`src/rtl/opb_swreg_bank_pkg.sv`:
```
// Shared types and sizes for the OPB software register bank.
package opb_swreg_bank_pkg;

   localparam int unsigned NUM_RW = 4;  // writable registers, driven onto reg_out
   localparam int unsigned NUM_RO = 4;  // read-only registers, sampled from reg_in
   localparam int unsigned IDX_W  = 3;  // word index width (eight words)

   typedef enum logic [1:0] {
      StIdle,
      StLatch,
      StAck
   } state_e;

endpackage

```
`src/rtl/opb_addr_decode.sv`:
```
// Address window decode: hit qualification and word index extraction.
module opb_addr_decode
   import opb_swreg_bank_pkg::*;
#(
   parameter logic [31:0] BaseAddr = 32'h0001_0000,
   parameter logic [31:0] HighAddr = 32'h0001_00FF
) (
   input  logic [31:0]      addr_i,
   input  logic             select_i,
   output logic             hit_o,
   output logic [IDX_W-1:0] idx_o
);

   // Word index comes from byte-address bits 4:2, so the eight words alias across the window.
   always_comb begin
      hit_o = select_i && (addr_i >= BaseAddr) && (addr_i <= HighAddr);
      idx_o = addr_i[IDX_W+1:2];
   end

endmodule

```
`src/rtl/opb_swreg_bank.sv`:
```
// OPB slave exposing four writable and four read-only 32-bit registers.
module opb_swreg_bank
   import opb_swreg_bank_pkg::*;
#(
   parameter logic [31:0] C_BASEADDR = 32'h0001_0000,
   parameter logic [31:0] C_HIGHADDR = 32'h0001_00FF
) (
   input  logic                OPB_Clk,
   input  logic                OPB_Rst,
   input  logic [0:31]         OPB_ABus,
   input  logic [0:3]          OPB_BE,
   input  logic [0:31]         OPB_DBus,
   input  logic                OPB_RNW,
   input  logic                OPB_select,
   input  logic                OPB_seqAddr,
   output logic [0:31]         Sl_DBus,
   output logic                Sl_xferAck,
   output logic                Sl_errAck,
   output logic                Sl_retry,
   output logic                Sl_toutSup,
   output logic [NUM_RW*32-1:0] reg_out,
   input  logic [NUM_RO*32-1:0] reg_in,
   output logic [NUM_RW-1:0]   wr_strobe
);

   state_e                 state_q, state_d;
   logic [IDX_W-1:0]       idx_q;
   logic                   rnw_q;
   logic [3:0]             be_q;
   logic [31:0]            wdata_q;
   logic [NUM_RO*32-1:0]   snap_q;
   logic [NUM_RW*32-1:0]   regs_q, regs_d;
   logic [NUM_RW-1:0]      strobe_q, strobe_d;

   logic [31:0]            abus;
   logic                   hit;
   logic [IDX_W-1:0]       idx;
   logic                   ack;
   logic                   is_ro;
   logic                   wr_ok;
   logic [1:0]             word_sel;
   logic [31:0]            rd_word;
   logic                   unused_seqaddr;

   // Big-endian bus vectors copy positionally, so numeric values are preserved.
   assign abus           = OPB_ABus;
   assign unused_seqaddr = OPB_seqAddr;
   assign Sl_retry       = 1'b0;
   assign Sl_toutSup     = 1'b0;
   assign reg_out        = regs_q;
   assign wr_strobe      = strobe_q;

   opb_addr_decode #(
      .BaseAddr (C_BASEADDR),
      .HighAddr (C_HIGHADDR)
   ) u_decode (
      .addr_i   (abus),
      .select_i (OPB_select),
      .hit_o    (hit),
      .idx_o    (idx)
   );

   // Next-state: one ack per hit; a dropped select in LATCH abandons the transfer.
   always_comb begin
      state_d = state_q;
      unique case (state_q)
         StIdle:  if (hit) state_d = StLatch;
         StLatch: state_d = OPB_select ? StAck : StIdle;
         StAck:   state_d = StIdle;
         default: state_d = StIdle;
      endcase
   end

   // Ack-cycle decode; reset masks the ack combinationally so an aborted cycle shows nothing.
   always_comb begin
      ack      = (state_q == StAck) && !OPB_Rst;
      is_ro    = idx_q[IDX_W-1];
      word_sel = idx_q[1:0];
      wr_ok    = ack && !rnw_q && !is_ro;
      rd_word  = is_ro ? snap_q[32*int'(word_sel) +: 32] : regs_q[32*int'(word_sel) +: 32];
      Sl_xferAck = ack;
      Sl_errAck  = ack && !rnw_q && is_ro;
      Sl_DBus    = (ack && rnw_q) ? rd_word : '0;
   end

   // Byte-merged register update and strobe for an accepted write.
   always_comb begin
      regs_d   = regs_q;
      strobe_d = '0;
      if (wr_ok) begin
         for (int b = 0; b < 4; b++) begin
            if (be_q[b]) begin
               regs_d[32*int'(word_sel) + 8*b +: 8] = wdata_q[8*b +: 8];
            end
         end
         strobe_d[word_sel] = 1'b1;
      end
   end

   // State, register file, and transfer capture in LATCH; reset overrides everything.
   always_ff @(posedge OPB_Clk) begin
      if (OPB_Rst) begin
         state_q  <= StIdle;
         regs_q   <= '0;
         strobe_q <= '0;
         idx_q    <= '0;
         rnw_q    <= 1'b0;
         be_q     <= '0;
         wdata_q  <= '0;
         snap_q   <= '0;
      end else begin
         state_q  <= state_d;
         regs_q   <= regs_d;
         strobe_q <= strobe_d;
         if (state_q == StLatch) begin
            idx_q   <= idx;
            rnw_q   <= OPB_RNW;
            be_q    <= OPB_BE;
            wdata_q <= OPB_DBus;
            snap_q  <= reg_in;
         end
      end
   end

endmodule

```
`config.mk`:
```
export PLATFORM = ihp-sg13g2
export DESIGN_NAME = opb_swreg_bank
export DESIGN_NICKNAME = d
export VERILOG_FILES = /design/src/rtl/opb_swreg_bank_pkg.sv /design/src/rtl/opb_addr_decode.sv /design/src/rtl/opb_swreg_bank.sv
export SDC_FILE = /design/constraint.sdc
export NUM_CORES = 1
export LEC_CHECK = 0
export BUFFER_PORTS_ARGS = -buffer_cell sg13g2_buf_2
export CAP_MARGIN = 20
export CORE_AREA = 25 25 361 364
export CTS_CLUSTER_DIAMETER = 200
export DETAILED_ROUTE_END_ITERATION = 6
export DIE_AREA = 0 0 386 389
export GPL_ROUTABILITY_DRIVEN = 0
export HOLD_SLACK_MARGIN = 0.12
export PLACE_DENSITY = 0.46
export SLEW_MARGIN = 20
export SYNTH_ARGS = -nofsm -noshare
export SYNTH_HDL_FRONTEND = slang
export SYNTH_HIERARCHICAL = 1
export SYNTH_SLANG_ARGS = --single-unit
export TNS_END_PERCENT = 20
```
`constraint.sdc`:
```
create_clock -name OPB_Clk -period 3.1 [get_ports OPB_Clk]
set_input_delay 0.62 -clock OPB_Clk [delete_from_list [all_inputs] [get_ports OPB_Clk]]
set_output_delay 0.62 -clock OPB_Clk [all_outputs]
set_load 0.01 [all_outputs]
```
==> summary by stage <==
Clock network
The TritonCTS buffer count is between 40 and 50. Clock tree synthesis found a total of 302 sinks. TritonCTS built the clock tree. Once the clock tree was built, the setup fixing pass inserted 0 buffers. The number of H-tree levels is 3.

The clock tree root driver cell is sg13g2_buf_16. The clock reaches the later pin of the worst-skew pair after 0.29 ns. Counting along the longest clock path gives a buffer depth of 3.

The clock-pin slew on the worst setup and hold paths is 0.02 ns. The hold buffer count at cts is 0. In this run, post-CTS repair resized a total of 0 instances.

Detailed routing
The routed wire length on Metal3 is 45.0 mm. In this run, the number of DRC markers left after iteration 0 of detailed routing was around 600. The Metal2 wire length is 45.6 mm.

Across all layers, the routed design uses 13,800 vias. In the detailed route, the total length drawn on Metal4 is 713 um. The mean routed wirelength per cell is 36.1 um. The first TritonRoute pass finished after 5 iterations. The routed design has 91.4 mm of wire. The per-cell via count in the routed design is 5.45. In the routed design, unresolved DRC markers number 0.

The post-route antenna net violation count is 0.

Timing
Setup repair after global routing left no endpoint under its margin. The number of pins exceeding their max-slew limit in the final report is 0. For the final routed database, the setup TNS stands at 0 ns. The headroom to the max-slew limit is 0.686.

Derived from the worst setup path, the maximum achievable clock frequency is 381 MHz. The final hold violation count is 0. For the pin with the worst max-slew slack, the measured transition is approximately 0.79 ns.

The final count of negative-setup-slack endpoints is 0. The fraction of the cycle the final worst path needs is 0.847. On the final layout, the worst clock skew is 0.0114 ns. The worst hold margin is 0.296 ns. The number of max-fanout violations in the final report is 0. Subtracting the final worst setup slack from the clock period gives 2.63 ns. The final worst-path setup slack is 0.475 ns.

Critical path
Broken down by cell family, the worst path's largest delay share belongs to buffers and inverters. For the worst setup path, the data required time is around 2.5 ns. On the worst path, the slowest cell contributes a delay of 0.41 ns. The startpoint kind of the worst setup timing path is a flip-flop. The worst register-to-register path has a setup slack of 0.95 ns. The largest fanout on the critical path is 8.

STA puts the critical path data arrival time at 2.01 ns. The timing startpoint of the critical path is idx_q[1]. The slowest library cell on the worst path is sg13g2_dfrbpq_1.

The critical path contains buffers and inverters numbering 5 combined. STA classifies the critical path endpoint as an output pin. Walking the worst path, the cells encountered are buf_1 > buf_1 > buf_1 > buf_1 > nand2b_1 > o21ai_1 > a22oi_1 > and3_1 > buf_2. The worst register-to-register path begins at idx_q[1]. In this run the critical register-to-register path is captured at reg_out[105]. The critical path class is flip-flop to output pin.

The path depth of the worst reg2reg path is 6. The library cell appearing most often on the critical path is sg13g2_buf_1.

Pwr
IR analysis of the VDD net gives a maximum drop of 0.00542 V. The total power divided by cell area is 253 nW/um^2. Overall power consumption after layout is estimated at 9.03 mW. In this run the static leakage power is 4950 nW.

Yosys
The total of flip-flops plus latches after synthesis is between 300 and 400. The Yosys step of the flow raised 4 warnings. Ranked by instance count, the synthesized netlist is headed by 594 x sg13g2_nand2_1, 302 x sg13g2_dfrbpq_1, 232 x sg13g2_a21oi_1. The compound-gate portion of the synthesized area was 0.175. Yosys instantiated no cell more often than sg13g2_nand2_1. The post-synthesis instance total is 1,786.

The largest area contributor in the synthesized netlist is sg13g2_dfrbpq_1. By area, the combinational part of the netlist is dominated by simple AND/OR/NAND/NOR gates. After synthesis the cells add up to 28,000 sq um. The fraction of synthesized area in multiplexers is 0. The dominant synthesized flop cell is sg13g2_dfrbpq_1.

After synthesis, the cell types taking the most area are sg13g2_dfrbpq_1 53%, sg13g2_nand2_1 15%, sg13g2_a21oi_1 7.5%, sg13g2_nand2b_1 4.2%, sg13g2_o21ai_1 4.2%. The average footprint of a synthesized cell is 15.7 sq um. Of the total synthesized cell area, the portion taken by AND, OR, NAND and NOR gates is 0.243. The fraction of synthesized cell area in xor and xnor cells is 0.

The sequential element share of the synthesized area is 0.529. The number of different library cells used by synthesis comes to 30. The area fraction of the dominant cell type after synthesis is 0.529.

Die
Measured along the x axis, the die boundary spans 386 um. The floorplan has roughly 90 rows. The number of tap cells added at floorplan is 0.

The area inside the core boundary is around 110,000 sq um. The die is 389 um tall. In this run the count of I/O pins placed on the die edge is between 300 and 400.

The initial core utilization is 0.248. The die footprint is 150,000 sq um.

Flow run
The tool flagged a number of max-cap violations equal to 0.

Global routing
The Metal3 routing resource usage after global routing is 0.138. The global-route Metal2 utilization is 0.175. For this run, global-route usage on Metal4 was measured as 0.

The global-route usage over all layers is 0.0777. The number of antenna violations at the first check in global routing is 0. The via count of the first global-routing pass is about 15,000. The layer flagged by global routing as most heavily used is Metal2. Entering global routing, the biggest net connects 9 pins.

After global routing the overflow that remains totals 0. The first global-routing pass estimated 127 mm of wire.

Layout
The finished cells cover 35,600 sq um. At the end of the flow the core is filled with cells to 0.316. The non-filler instance count after layout is 2,532. The fraction of layout cells with a size suffix above 1 is 0.199. The filler cell count is 7,593. The net total in the final layout is between 2,000 and 3,000.

The antenna diode count is 0. Compared with the post-synthesis result, the final layout area differs by 27.4%.

Place
The HPWL after detailed placement is 75.8 mm. The number of placed instances, taps included, is between 2,000 and 2,500. The post-place instance area is 33,400 sq um. Port buffering added 360 buffers. OpenSTA, run right after detailed placement, puts the worst setup slack at 0.672 ns.

Min path
The tightest min-delay check is of the flip-flop to flip-flop type. The endpoint with the worst hold slack is snap_q[109]. The hold path depth is 2. The worst hold path begins at snap_q[109].

Outcome
The run finished with clean final reports.
routing by layer:
metal / part of all wire / vias to the layer above
Metal5: 0.000055 / -
Metal4: 0.0078 / 2
Metal3: 0.49 / 117
Metal2: 0.50 / 6278
Metal1: - / 7405
cell usage in the layout (no fill, tap or decap), drive strengths merged, types with 4 or more instances in the layout:
master,instances
buf,603
nand2,599
dfrbpq,302
tiehi,302
a21oi,296
nand2b,130
o21ai,128
a22oi,64
and3,34
nand4,13
nor4,13
nor3,12
and2,6
inv,6
nor2,6
nand3,5
nor2b,4
and4,4
worst min-delay path, stage by stage (launching register included):
cell             delay, ns
sg13g2_dfrbpq_1       0.17
sg13g2_nand2_1        0.03
sg13g2_a21oi_1        0.05
layout make-up:
class	instances	area, sq um	area share
tie cells	304	2210	0.0619
inverters	5	27.2	0.000764
multi-input cells	1317	11700	0.328
flip-flops and latches	302	14800	0.415
clock inverters	1	7.26	0.000204
clock buffers	49	2220	0.0624
repair buffers	554	4700	0.132
power by group:
| group | internal, mW | switching [mW] | total (mW) |
|---|---|---|---|
| logic | 0.0723 | 0.122 | 0.195 |
| clock network | 2.30 | 1.25 | 3.55 |
| registers | 5.28 | 0.0000000189 | 5.28 |
flip-flops by register name, indices dropped and copies added (netlist names):
signal	count
reg_out	128
snap_q	128
wdata_q	32
be_q	4
wr_strobe	4
idx_q	3
state_q	2
rnw_q	1
worst max-delay path by stage:
stage,to,slack (ns),cells past startpoint
final,Sl_DBus[26],0.47,9
after global routing,Sl_DBus[25],0.21,8
after CTS,Sl_DBus[26],0.34,9
after detailed placement,snap_q[105],0.67,9
after global placement,Sl_DBus[26],0.69,7
after floorplan,Sl_DBus[10],1.22,6
cell families after synthesis:
kind of cell | count (synthesis)
compound gates | 488
buf+inv | 165
flops | 302
other cells | 2
simple gates | 829
No activity file was read; power rests on OpenSTA's default activity.
